## config.mk

```make
export PLATFORM = asap7
export DESIGN_NAME = vram_text_scanout
export DESIGN_NICKNAME = d
export VERILOG_FILES = /design/src/rtl/vram_scan_pkg.sv /design/src/rtl/video_timing.sv /design/src/rtl/vram_text_scanout.sv
export SDC_FILE = /design/constraint.sdc
export NUM_CORES = 1
export LEC_CHECK = 0
export BUFFER_PORTS_ARGS = -buffer_cell BUFx3_ASAP7_75t_R
export CAP_MARGIN = 20
export CORE_UTILIZATION = 40
export CORNER = TC
export DETAILED_ROUTE_END_ITERATION = 8
export GPL_TIMING_DRIVEN = 0
export PLACE_DENSITY = 0.71
export SLEW_MARGIN = 25
export SYNTH_ARGS = -nofsm -noshare
export SYNTH_HDL_FRONTEND = slang
export SYNTH_HIERARCHICAL = 1
export SYNTH_MINIMUM_KEEP_SIZE = 0
export SYNTH_SLANG_ARGS = --single-unit
```

## constraint.sdc

```tcl
# times in ps, capacitances in fF
create_clock -name clk -period 890 [get_ports clk]
set_input_delay 0 -clock clk [delete_from_list [all_inputs] [get_ports clk]]
set_output_delay 0 -clock clk [all_outputs]
set_load 2 [all_outputs]
```

## src/rtl/vram_scan_pkg.sv

```systemverilog
// Shared timing defaults, widths and pipeline payload for the VRAM text scanout.
package vram_scan_pkg;

    // 480x272 panel timing defaults
    localparam int unsigned DEF_H_ACTIVE = 480;
    localparam int unsigned DEF_H_FP     = 2;
    localparam int unsigned DEF_H_SYNC   = 41;
    localparam int unsigned DEF_H_BP     = 2;
    localparam int unsigned DEF_H_TOTAL  = DEF_H_ACTIVE + DEF_H_FP + DEF_H_SYNC + DEF_H_BP;

    localparam int unsigned DEF_V_ACTIVE = 272;
    localparam int unsigned DEF_V_FP     = 2;
    localparam int unsigned DEF_V_SYNC   = 10;
    localparam int unsigned DEF_V_BP     = 4;
    localparam int unsigned DEF_V_TOTAL  = DEF_V_ACTIVE + DEF_V_FP + DEF_V_SYNC + DEF_V_BP;

    // Character cell geometry and output latency
    localparam int unsigned CHAR_W   = 8;
    localparam int unsigned CHAR_H   = 16;
    localparam int unsigned PIPE_LAT = 3;

    // Counter and bus widths
    localparam int unsigned H_CNT_W = 10;
    localparam int unsigned V_CNT_W = 9;
    localparam int unsigned VRAM_AW = 10;
    localparam int unsigned VRAM_DW = 8;
    localparam int unsigned FONT_AW = 11;
    localparam int unsigned FONT_DW = 8;

    // Scan position and sync state carried down the pipeline
    typedef struct packed {
        logic       active;
        logic       hs;
        logic       vs;
        logic [2:0] x;
        logic [3:0] y;
    } scan_stage_t;

endpackage

```

## src/rtl/video_timing.sv

```systemverilog
// Raster counters plus decoded active/sync/vblank levels for the LCD.
module video_timing
    import vram_scan_pkg::*;
#(
    parameter int unsigned H_ACTIVE = DEF_H_ACTIVE,
    parameter int unsigned H_FP     = DEF_H_FP,
    parameter int unsigned H_SYNC   = DEF_H_SYNC,
    parameter int unsigned H_BP     = DEF_H_BP,
    parameter int unsigned V_ACTIVE = DEF_V_ACTIVE,
    parameter int unsigned V_FP     = DEF_V_FP,
    parameter int unsigned V_SYNC   = DEF_V_SYNC,
    parameter int unsigned V_BP     = DEF_V_BP
) (
    input  logic               clk,
    input  logic               rst,
    output logic [H_CNT_W-1:0] h_cnt,
    output logic [V_CNT_W-1:0] v_cnt,
    output logic               active_c,
    output logic               hs_c,
    output logic               vs_c,
    output logic               vblank_c
);

    localparam int unsigned H_TOTAL = H_ACTIVE + H_FP + H_SYNC + H_BP;
    localparam int unsigned V_TOTAL = V_ACTIVE + V_FP + V_SYNC + V_BP;

    // Pixel and line counters; line advances when the pixel counter wraps
    always_ff @(posedge clk) begin
        if (rst) begin
            h_cnt <= '0;
            v_cnt <= '0;
        end else if (h_cnt == H_CNT_W'(H_TOTAL - 1)) begin
            h_cnt <= '0;
            v_cnt <= (v_cnt == V_CNT_W'(V_TOTAL - 1)) ? '0 : v_cnt + V_CNT_W'(1);
        end else begin
            h_cnt <= h_cnt + H_CNT_W'(1);
        end
    end

    assign active_c = (h_cnt < H_CNT_W'(H_ACTIVE)) && (v_cnt < V_CNT_W'(V_ACTIVE));
    assign hs_c     = (h_cnt >= H_CNT_W'(H_ACTIVE + H_FP)) &&
                      (h_cnt <  H_CNT_W'(H_ACTIVE + H_FP + H_SYNC));
    assign vs_c     = (v_cnt >= V_CNT_W'(V_ACTIVE + V_FP)) &&
                      (v_cnt <  V_CNT_W'(V_ACTIVE + V_FP + V_SYNC));
    assign vblank_c = (v_cnt >= V_CNT_W'(V_ACTIVE));

endmodule

```

## src/rtl/vram_text_scanout.sv

```systemverilog
// Text-mode scanout: VRAM code fetch, font lookup and 3-stage pixel pipeline.
module vram_text_scanout
    import vram_scan_pkg::*;
#(
    parameter int unsigned H_ACTIVE = DEF_H_ACTIVE,
    parameter int unsigned H_FP     = DEF_H_FP,
    parameter int unsigned H_SYNC   = DEF_H_SYNC,
    parameter int unsigned H_BP     = DEF_H_BP,
    parameter int unsigned V_ACTIVE = DEF_V_ACTIVE,
    parameter int unsigned V_FP     = DEF_V_FP,
    parameter int unsigned V_SYNC   = DEF_V_SYNC,
    parameter int unsigned V_BP     = DEF_V_BP
) (
    input  logic               clk,
    input  logic               rst,
    output logic [VRAM_AW-1:0] v_adb,
    output logic               v_ceb,
    input  logic [VRAM_DW-1:0] v_dout,
    output logic [FONT_AW-1:0] font_addr,
    input  logic [FONT_DW-1:0] font_data,
    output logic               lcd_de,
    output logic               lcd_hsync,
    output logic               lcd_vsync,
    output logic               pixel,
    output logic               vblank
);

    localparam int unsigned COLS = H_ACTIVE / CHAR_W;

    logic [H_CNT_W-1:0] h_cnt;
    logic [V_CNT_W-1:0] v_cnt;
    logic               active_c;
    logic               hs_c;
    logic               vs_c;
    logic               vblank_c;

    scan_stage_t        s0_c;
    scan_stage_t        s1;
    logic               active2;
    logic               hs2;
    logic               vs2;
    logic [2:0]         x2;
    logic               inv2;

    video_timing #(
        .H_ACTIVE (H_ACTIVE),
        .H_FP     (H_FP),
        .H_SYNC   (H_SYNC),
        .H_BP     (H_BP),
        .V_ACTIVE (V_ACTIVE),
        .V_FP     (V_FP),
        .V_SYNC   (V_SYNC),
        .V_BP     (V_BP)
    ) u_timing (
        .clk      (clk),
        .rst      (rst),
        .h_cnt    (h_cnt),
        .v_cnt    (v_cnt),
        .active_c (active_c),
        .hs_c     (hs_c),
        .vs_c     (vs_c),
        .vblank_c (vblank_c)
    );

    // vblank follows the line counter directly so the CPU sees it undelayed
    assign vblank = vblank_c;

    // Stage 0: pack counter state and form the cell address of the current pixel
    always_comb begin
        s0_c.active = active_c;
        s0_c.hs     = hs_c;
        s0_c.vs     = vs_c;
        s0_c.x      = h_cnt[2:0];
        s0_c.y      = v_cnt[3:0];
        v_ceb       = 1'b0;
        v_adb       = '0;
        if (active_c && !rst) begin
            v_ceb = 1'b1;
            v_adb = VRAM_AW'(v_cnt / V_CNT_W'(CHAR_H)) * VRAM_AW'(COLS)
                  + VRAM_AW'(h_cnt / H_CNT_W'(CHAR_W));
        end
    end

    // Stage 1: VRAM data arrives; glyph row address ignores VRAM data when inactive
    always_ff @(posedge clk) begin
        if (rst) begin
            s1 <= '0;
        end else begin
            s1 <= s0_c;
        end
    end

    always_comb begin
        font_addr = '0;
        if (s1.active) begin
            font_addr = {v_dout[6:0], s1.y};
        end
    end

    // Stage 2: font row arrives; capture the inverse-video bit alongside it
    always_ff @(posedge clk) begin
        if (rst) begin
            active2 <= 1'b0;
            hs2     <= 1'b0;
            vs2     <= 1'b0;
            x2      <= '0;
            inv2    <= 1'b0;
        end else begin
            active2 <= s1.active;
            hs2     <= s1.hs;
            vs2     <= s1.vs;
            x2      <= s1.x;
            inv2    <= s1.active & v_dout[7];
        end
    end

    // Stage 3: select the glyph bit and register all LCD outputs together
    always_ff @(posedge clk) begin
        if (rst) begin
            lcd_de    <= 1'b0;
            lcd_hsync <= 1'b1;
            lcd_vsync <= 1'b1;
            pixel     <= 1'b0;
        end else begin
            lcd_de    <= active2;
            lcd_hsync <= ~hs2;
            lcd_vsync <= ~vs2;
            pixel     <= active2 & (font_data[3'd7 - x2] ^ inv2);
        end
    end

endmodule

```

Yosys cells after proc, flatten, opt, wreduce, memory -nomap -nowiden
Index checks and enable logic that the tools add are counted.
W data, S select, Z words.

cells by class
  add/subtract/negate cells = 4
  multipliers = 1
  order comparisons = 8
  equality and inequality tests = 2
  multiplexer cells = 6
  bitwise gates (word level) = 5
  reduce and logical (&&, ||, !) cells = 6

operators with widths
  operator                 number
  $ge A9 B9 Y1 const B     2
  $lt A9 B9 Y1 const B     2
  $mux W11                 1
  $add A10 B1 Y10 const B  1
  $add A10 B7 Y10          1
  $eq A10 B10 Y1 const B   1
  $ge A10 B9 Y1 const B    1
  $lt A10 B10 Y1 const B   1
  $lt A10 B9 Y1 const B    1
  $mux W10                 1
  $add A9 B1 Y9 const B    1
  $eq A9 B9 Y1 const B     1
  $mux W9                  1
  $mul A5 B4 Y8 const B    1
  $logic_and A1 B1 Y1      4
  $lt A3 B4 Y1 const B     1
  $bmux W1 S3              1
  $sub A3 B3 Y3 const A    1
  $and A1 B1 Y1            2
  $mux W1                  2
  $not A1 Y1               2
  $reduce_or A2 Y1         1
  $logic_not A1 Y1         1
  $xor A1 B1 Y1            1

storage, ports and cells
  register bits = 40
  input bits = 18
  logic and storage cells = 48

Longest topological paths before layout
Gate-level depths: netlist of the first run.

  word-level depth = 5
  mapped depth = 14

Hierarchy
Netlist of the first run, hierarchy kept.

modules (own cells, without submodules)
  module             times used  cells an instance  area an instance (um2)  seq. area each (um2)
  vram_text_scanout  1           165                20.237                  6.124
  video_timing       1           137                16.242                  5.540

Least setup slack after synthesis of the first run
No wires, ideal clock.

  path type = register -> output
  start = reg u_timing.v_cnt[7]
  end = out v_adb[9]
  arrival time = 557.3 ps
  slack = 332.7 ps
  cell stages (with the launch flop) = 15
  path buffers = 1
  cell sequence = DFFHQNx1 INVx1 BUFx3 INVx2 FAx1 INVx1 FAx1 INVx1 FAx1 INVx1 FAx1 AND2x2 AO221x1 AND4x1 OA21x2

between the ends
  word-level cells in the longest chain between the ends = 4
  elaborated cells between the ends (all ways) = 6
  classes of those cells = 1 x add/sub; 1 x mul; 1 x order compare; 1 x mux; 2 x reduce/logical

ends and longest elaborated chain
  what                                                                     line                     text
  start: declaration                                                       video_timing.sv:17       output logic [V_CNT_W-1:0] v_cnt,
  start signal: assignment                                                 video_timing.sv:34       v_cnt <= (v_cnt == V_CNT_W'(V_TOTAL - 1)) ? '0 : v_cnt + V_CNT_W'(1);
  parallel branches: the longest is 3 deep, another holds $add A10 B7 Y10  --
  $mux W10 (*)                                                             vram_text_scanout.sv:77  if (active_c && !rst) begin
  end: declaration                                                         vram_text_scanout.sv:16  output logic [VRAM_AW-1:0] v_adb,

Mark *: on every way between the ends.

Worst setup path in the final report of the first run
Same ends and word-level chain as after synthesis.

==> results of run 1 <==
==> layout by cell type, fill, tap and decap left out, drive strengths merged <==
cell type | Yosys | final
INV | 50 | 50
AND2 | 32 | 32
AND5 | 7 | 7
AOI22 | 2 | 2
AOI21 | 2 | 2
XNOR2 | 7 | 7
OA211 | 7 | 7
AO31 | 1 | 1
AND3 | 21 | 21
OA31 | 1 | 1
AND4 | 5 | 5
OAI21 | 6 | 6
OA21 | 10 | 10
OR4 | 6 | 6
OR3 | 15 | 15
OR2 | 6 | 6
NAND2 | 15 | 15
BUF | 18 | 75
AO221 | 2 | 2
OR5 | 3 | 3
NOR2 | 19 | 19
FA | 9 | 9
AO211 | 1 | 1
XOR2 | 5 | 5
MAJ | 2 | 2
NOR3 | 1 | 1
DFFHQN | 40 | 40
AO21 | 9 | 9
==> how the worst max path moves through the flow <==
stage	from	end	slack (ps)	cells past startpoint
floorplan	u_timing/v_cnt[7]	v_adb[9]	333	14
global placement	u_timing/v_cnt[7]	v_adb[9]	283	15
detailed placement	u_timing/v_cnt[7]	v_adb[9]	269	15
CTS	u_timing/v_cnt[7]	v_adb[9]	200	15
global route	u_timing/v_cnt[7]	v_adb[9]	160	15
finish	u_timing/v_cnt[7]	v_adb[9]	203	15
==> worst register-to-register path, delay by kind of cell, from the launching register on <==
kind / cells / stage delay (ps)
flip-flops: 1 / 76
AND/OR/NAND/NOR: 3 / 114
buffers and inverters: 1 / 24
AO/OA/AOI/OAI: 1 / 28
==> layout make-up <==
class	instances	area, sq um
Sequential cell	40	11.66
Timing Repair Buffer	49	4.214
Inverter	50	2.245
Fill cell	471	46.19
Multi-Input combinational cell	194	20.86
Tap cell	70	2.041
Buffer	18	1.706
Clock buffer	8	0.8894
==> per-layer routing <==
layer	track usage	vias up
M3	0.1092	115
M4	0.01665	22
M1	-	1074
M2	0.1478	1326
M5	0.01909	0
M7	0	-
M6	0	0
==> where the power goes <==
group	switching (mW)	total, mW	internal, mW
clock network	0.0167	0.0339	0.0171
registers	0.000513	0.0543	0.0538
logic	0.00463	0.0105	0.00584
total	0.0219	0.0987	0.0767
==> cell usage after synthesis, drive strengths merged <==
library cell	number	area [sq um]
NOR2	19	1.662
AOI22	2	0.2916
INV	50	2.245
OR3	15	1.312
AND4	5	0.5103
AO221	2	0.2916
OR5	3	0.3499
XNOR2	7	1.166
AND3	21	1.837
NOR3	1	0.1604
DFFHQN	40	11.66
AND5	7	0.8165
AO31	1	0.2333
BUF	18	1.706
OR2	6	0.5249
OAI21	6	0.6998
OA211	7	0.8165
OR4	6	0.6124
MAJ	2	0.2624
OA21	10	1.021
XOR2	5	0.8165
OA31	1	0.2187
AND2	32	2.858
NAND2	15	1.312
AO21	9	0.7873
AOI21	2	0.2333
FA	9	1.837
AO211	1	0.2333
==> per-stage QoR <==
| step | cells | hold WS [ps] | total power, mW | utilization |
|---|---|---|---|---|
| 3_5_place_dp | 416 | 23.32 | 0.06690 | 0.4718 |
| 5_1_grt | 429 | 0.9059 | 0.1014 | 0.4857 |
| 4_1_cts | 429 | 1.153 | 0.09933 | 0.4857 |
| 6_report | 429 | 1.300 | 0.09866 | 0.4857 |
| 2_1_floorplan | 302 | 7.027 | 0.06332 | - |
| 3_3_place_gp | 416 | 23.32 | 0.06678 | 0.4718 |
==> registers in the layout, summed over array words and instances (netlist names) <==
signal          count
inv2                1
x2                  3
lcd_de              1
lcd_vsync           1
pixel               1
vs2                 1
u_timing/h_cnt     10
hs2                 1
active2             1
lcd_hsync           1
u_timing/v_cnt      9
s1                 10
==> cell families (layout without fill, tap and decap cells) <==
group                    count (synthesis)  after routing
AND/OR/NAND/NOR                        130            130
AO/OA/AOI/OAI                           41             41
buffers and inverters                   68            125
adder cells (fa/ha/maj)                 11             11
flip-flops                              40             40
XOR/XNOR                                12             12
==> what timing repair did <==
action | CTS | global route
setup buffers | 0 | 0
hold buffers | 5 | 0
hold endpoints to repair | 11 | 0
==> flow_summary.yaml, run 1 <==
routing:
  route.m3.wl_um: 289
  avgRoutedWirePerCell_um: 1.450
  first_iter_violations: 68
  vias: 2537
  top_layer_used: "M5"
  m2_length_um: 261
  vias_per_cell: 5.914
  first_pass_iters: 3
  ant_nets: 0
  dr_wl_m4_um: 52
  drc_errors: 0
  wl_um: 622
synthesis:
  synthSimpleGateAreaFrac: 0.3277
  synthCells: 302
  synth_warnings: 33
  ys_seq_area_frac: 0.3197
  yosys.cell_types.count: 35
  synth.net_count: 329
  syn_area_sq_um: 36.48
  synth_fa_ha_area_frac: 0.05755
  synth_xor_area_frac: 0.05436
  syn_area_per_cell_sq_um: 0.1208
  ys_seq_elements: 40
  synth_compound_gate_area_share: 0.1323
  synth_comb_area_leader: "simple AND/OR/NAND/NOR gates"
critical_path:
  critPathTopFamily: "adder cells"
  path_class: "reg -> out"
  worst_r2r_path_depth: 5
  cp_slowest_cell: "FAx1"
  arrival_ps: 687
  path_cells: "INVx1, BUFx3, INVx2, FAx1, INVx1, FAx1, INVx1, FAx1, INVx1, FAx1, AND2x2, AO221x1, AND4x1, OA21x2, BUFx3"
  r2r_slack_ps: 638
  slowest_delay_ps: 102
  crit_fanout: 8
  cp.required_ps: 890
  crit_path_end_kind: "output pin"
  r2r_start: "u_timing/h_cnt[2]"
  regToRegEndpoint: "u_timing/h_cnt[8]"
  worst_setup_path_start_kind: "flip-flop"
  crit_buf_inv: 7
sta:
  finalCriticalPeriod_ps: 686.6
  rsz0062_at_grt: "no"
  final-hold-violation-count: 0
  worst_pin_slew_ps: 139.1
  tns_ps: 0
  fin_ws_ps: 203.4
  slew_viol_final: 0
  fmax_ghz: 1.456
  period_share: 0.7715
  skew_ps: 4.960
  final-setup-viol-count: 0
  slew_headroom: 0.5654
worst_hold_path:
  whs_path_depth: 4
  hold_start: "rst"
  min_to: "vs2"
  hold_class: "in -> reg"
power:
  leakagePower_nw: 44.94
  power_per_cell_area_nw_per_um2: 2262
  irDropWorstVdd_mv: 0.8724
outcome:
  status: "complete, no violations"
grt:
  grt_pass1_wl_um: 1069
  overflow: 0
  grt.total_usage: 0.05966
  grt_max_degree: 13
  grt_pass1_vias: 2409
clocking:
  cts_resized: 0
  cts_tree: "built"
  clockRootBuffer: "BUFx2"
  clk_path_buf_depth: 2
  clock_sinks: 40
  cts_buffers: 5
  clk-insertion-delay-late_ps: 53
  cts_max_level: 2
  clk_pin_slew_worst_paths_ps: 36
floorplan:
  core_area_sq_um: 89.81
  io_pins: 45
  start_util: 0.4062
  fp.dieH_um: 11.55
  core.rowCount: 35
  die_width_um: 11.55
  die_area_sq_um: 133.4
placed_design:
  place_ws_ps: 269.5
  dp_hpwl_um: 493
  placed_cell_area_sq_um: 42.37
  numPortBuffers: 44
  routabilityCongestion: 0.5934
cells_and_area:
  drive_gt1_frac: 0.4095
  syn_to_final_growth_pct: 19.58
  num_antenna_cells: 0
  fin_area_sq_um: 43.62
  nets: 385
run:
  drv_cap: 0
No activity file was read; power rests on OpenSTA's default activity.
==> run 2, diff against run 1 <==
Settings changed: ABC_AREA from default to 1.
Clock period 890 ps to 710 ps, I/O delays scaled along.
==> flow_summary.yaml, run 2 <==
clocking:
  clk_pin_slew_worst_paths_ps: 37
  cts_hold_buf: 9
  cts_tree: "built"
  clockRootBuffer: "BUFx2"
  clk_path_buf_depth: 2
  cts_resized: 0
  cts_buffers: 5
  postCtsSetupRepairBufs: 0
  cts_max_level: 2
  clk-insertion-delay-late_ps: 54
  clock_sinks: 40
sta:
  whs_ps: 0.2758
  period_share: 0.9321
  fmax_ghz: 1.511
  rsz0062_at_grt: "no"
  final-hold-violation-count: 0
  finalCriticalPeriod_ps: 661.8
  fin_ws_ps: 48.19
  tns_ps: 0
  slew_viol_final: 0
  slew_headroom: 0.5386
  skew_ps: 4.874
  worst_pin_slew_ps: 147.7
  final-setup-viol-count: 0
power:
  p_comb_frac: 0.109
  power.total_mw: 0.1175
  leakagePower_nw: 45.13
  power_per_cell_area_nw_per_um2: 2592
  seqPwrFrac: 0.579
  internal-power_mw: 0.08916
  switchingPower_mw: 0.02834
  p_sw_frac: 0.2411
  pwr-share-clk: 0.312
  irDropWorstVdd_mv: 0.8712
synthesis:
  syn_area_sq_um: 38.17
  synth_warnings: 33
  yosysTopAreaCell: "DFFHQNx1"
  syn_area_per_cell_sq_um: 0.1193
  synthCells: 320
  synth_most_common_cell: "INVx1"
  synthSimpleGateAreaFrac: 0.3464
  synth_fa_ha_area_frac: 0.04813
  synth_top_cells_by_area: "DFFHQNx1 (31%), NOR2x1 (11%), AND2x2 (6.9%)"
  synth_comb_area_leader: "simple AND/OR/NAND/NOR gates"
  ys_async_sr_fraction: 0
  synth-main-ff-cell: "DFFHQNx1"
  ys_seq_elements: 40
  synth.net_count: 347
  synth_compound_gate_area_share: 0.1486
  ys_seq_area_frac: 0.3056
  synth_common_cells: "INVx1 (56), NOR2x1 (46), DFFHQNx1 (40)"
  yosys.cell_types.count: 32
  synth_xor_area_frac: 0.05882
  synth_top_cell_area_share: 0.3056
cells_and_area:
  layout.cells.non_filler: 450
  syn_to_final_growth_pct: 18.79
  num_antenna_cells: 0
  nets: 406
  fin_area_sq_um: 45.34
  final_cell_mix: "INVx1 (56), NOR2x1 (46), BUFx3 (43), DFFHQNx1 (40), AND2x2 (30)"
  drive_gt1_frac: 0.3658
  final_common_cell: "INVx1"
  largestRegisters: "s1 x10, u_timing/h_cnt x10, u_timing/v_cnt x9"
  fin_util: 0.4937
placed_design:
  dp_hpwl_um: 495.1
  dp.cells: 433
  place_ws_ps: 107.5
  numPortBuffers: 43
  routabilityCongestion: 0.5323
  placed_cell_area_sq_um: 43.97
routing:
  avgRoutedWirePerCell_um: 1.276
  ant_nets: 0
  vias_per_cell: 5.529
  drc_errors: 0
  first_pass_iters: 2
  first_iter_violations: 76
  vias: 2488
  wl_um: 574
critical_path:
  arrival_ps: 662
  crit_path_end_kind: "output pin"
  path_class: "reg -> out"
  crit_fanout: 6
  worst_r2r_path_depth: 7
  worst_setup_path_start_kind: "flip-flop"
  cp.required_ps: 710
grt:
  overflow: 0
  grt.total_usage: 0.05335
  grt_pass1_vias: 2458
  grt_max_degree: 13
  grt_pass1_wl_um: 993
floorplan:
  die_width_um: 11.77
  io_pins: 45
  core_area_sq_um: 91.85
  fp.dieH_um: 11.77
  core.rowCount: 35
  start_util: 0.4156
  die_area_sq_um: 138.5
worst_hold_path:
  whs_path_depth: 4
  hold_class: "in -> reg"
run:
  drv_cap: 0
outcome:
  status: "complete, no violations"
run 2: cell count changes in the layout (fill, tap and decap cells not counted), sizes merged, moves of 8 or more:
cell and change:
OAI21 +11, OR3 -11, INV +14, AOI21 +11, NAND2 +8, NOR2 +30, BUF -10
run 2: logic make-up (layout without fill, tap and decap cells):
| family | count (synthesis) | count (layout) |
|---|---|---|
| and+or+nand+nor | 135 | 135 |
| buffers and inverters | 69 | 129 |
| AOI/OAI and AO/OA | 53 | 53 |
| DFF | 40 | 40 |
| xor gates and xnor gates | 14 | 14 |
| adders and majority gates | 9 | 9 |
run 2: power by group through the flow:
stage / clock (mW) / sequential [mW] / combinational [mW]
5_1_grt: 0.0389 / 0.0681 / 0.0135
4_1_cts: 0.0371 / 0.0681 / 0.0129
3_5_place_dp: 0 / 0.0711 / 0.0121
6_report: 0.0367 / 0.0681 / 0.0128
2_1_floorplan: 0 / 0.0710 / 0.00806
3_3_place_gp: 0 / 0.0711 / 0.0119
run 2: metal layers:
metal | vias to the layer above | wire [um] | track usage
M2 | 1308 | 236 | 0.1213
M3 | 74 | 282 | 0.1069
M1 | 1076 | - | -
M5 | 0 | 20 | 0.01422
M7 | - | 0 | 0
M4 | 30 | 34 | 0.01725
M6 | 0 | 0 | 0
run 2: worst max-delay path, stage by stage, from the launching register on:
cell and delay, ps:
DFFHQNx1 65, INVx1 41, INVx1 41, FAx1 90
INVx1 19, FAx1 98, INVx1 29, FAx1 57
INVx1 22, FAx1 29, NAND2x1 30, NOR2x1 25
INVx2 14, OAI21x1 13, AOI21x1 12, BUFx3 20
run 2: cell type report:
type | count | area (sq um)
plain buffers | 6 | 0.5103
fillers | 500 | 46.51
multi-input cells | 211 | 22.98
clock inverters | 1 | 0.07290
clock buffers | 7 | 0.6415
repair buffers | 52 | 4.418
inverters | 63 | 3.018
flip-flops and latches | 40 | 11.66
well taps | 70 | 2.041
run 2: worst paths after layout:
| path | start | endpoint | slack, ps |
|---|---|---|---|
| setup / recovery | u_timing/v_cnt[7] | v_adb[9] | 48 |
| hold / removal | rst | vs2 | 0.3 |
| setup reg to reg | u_timing/h_cnt[7] | u_timing/h_cnt[1] | 448 |
| hold reg to reg | s1[4] | x2[0] | 45 |
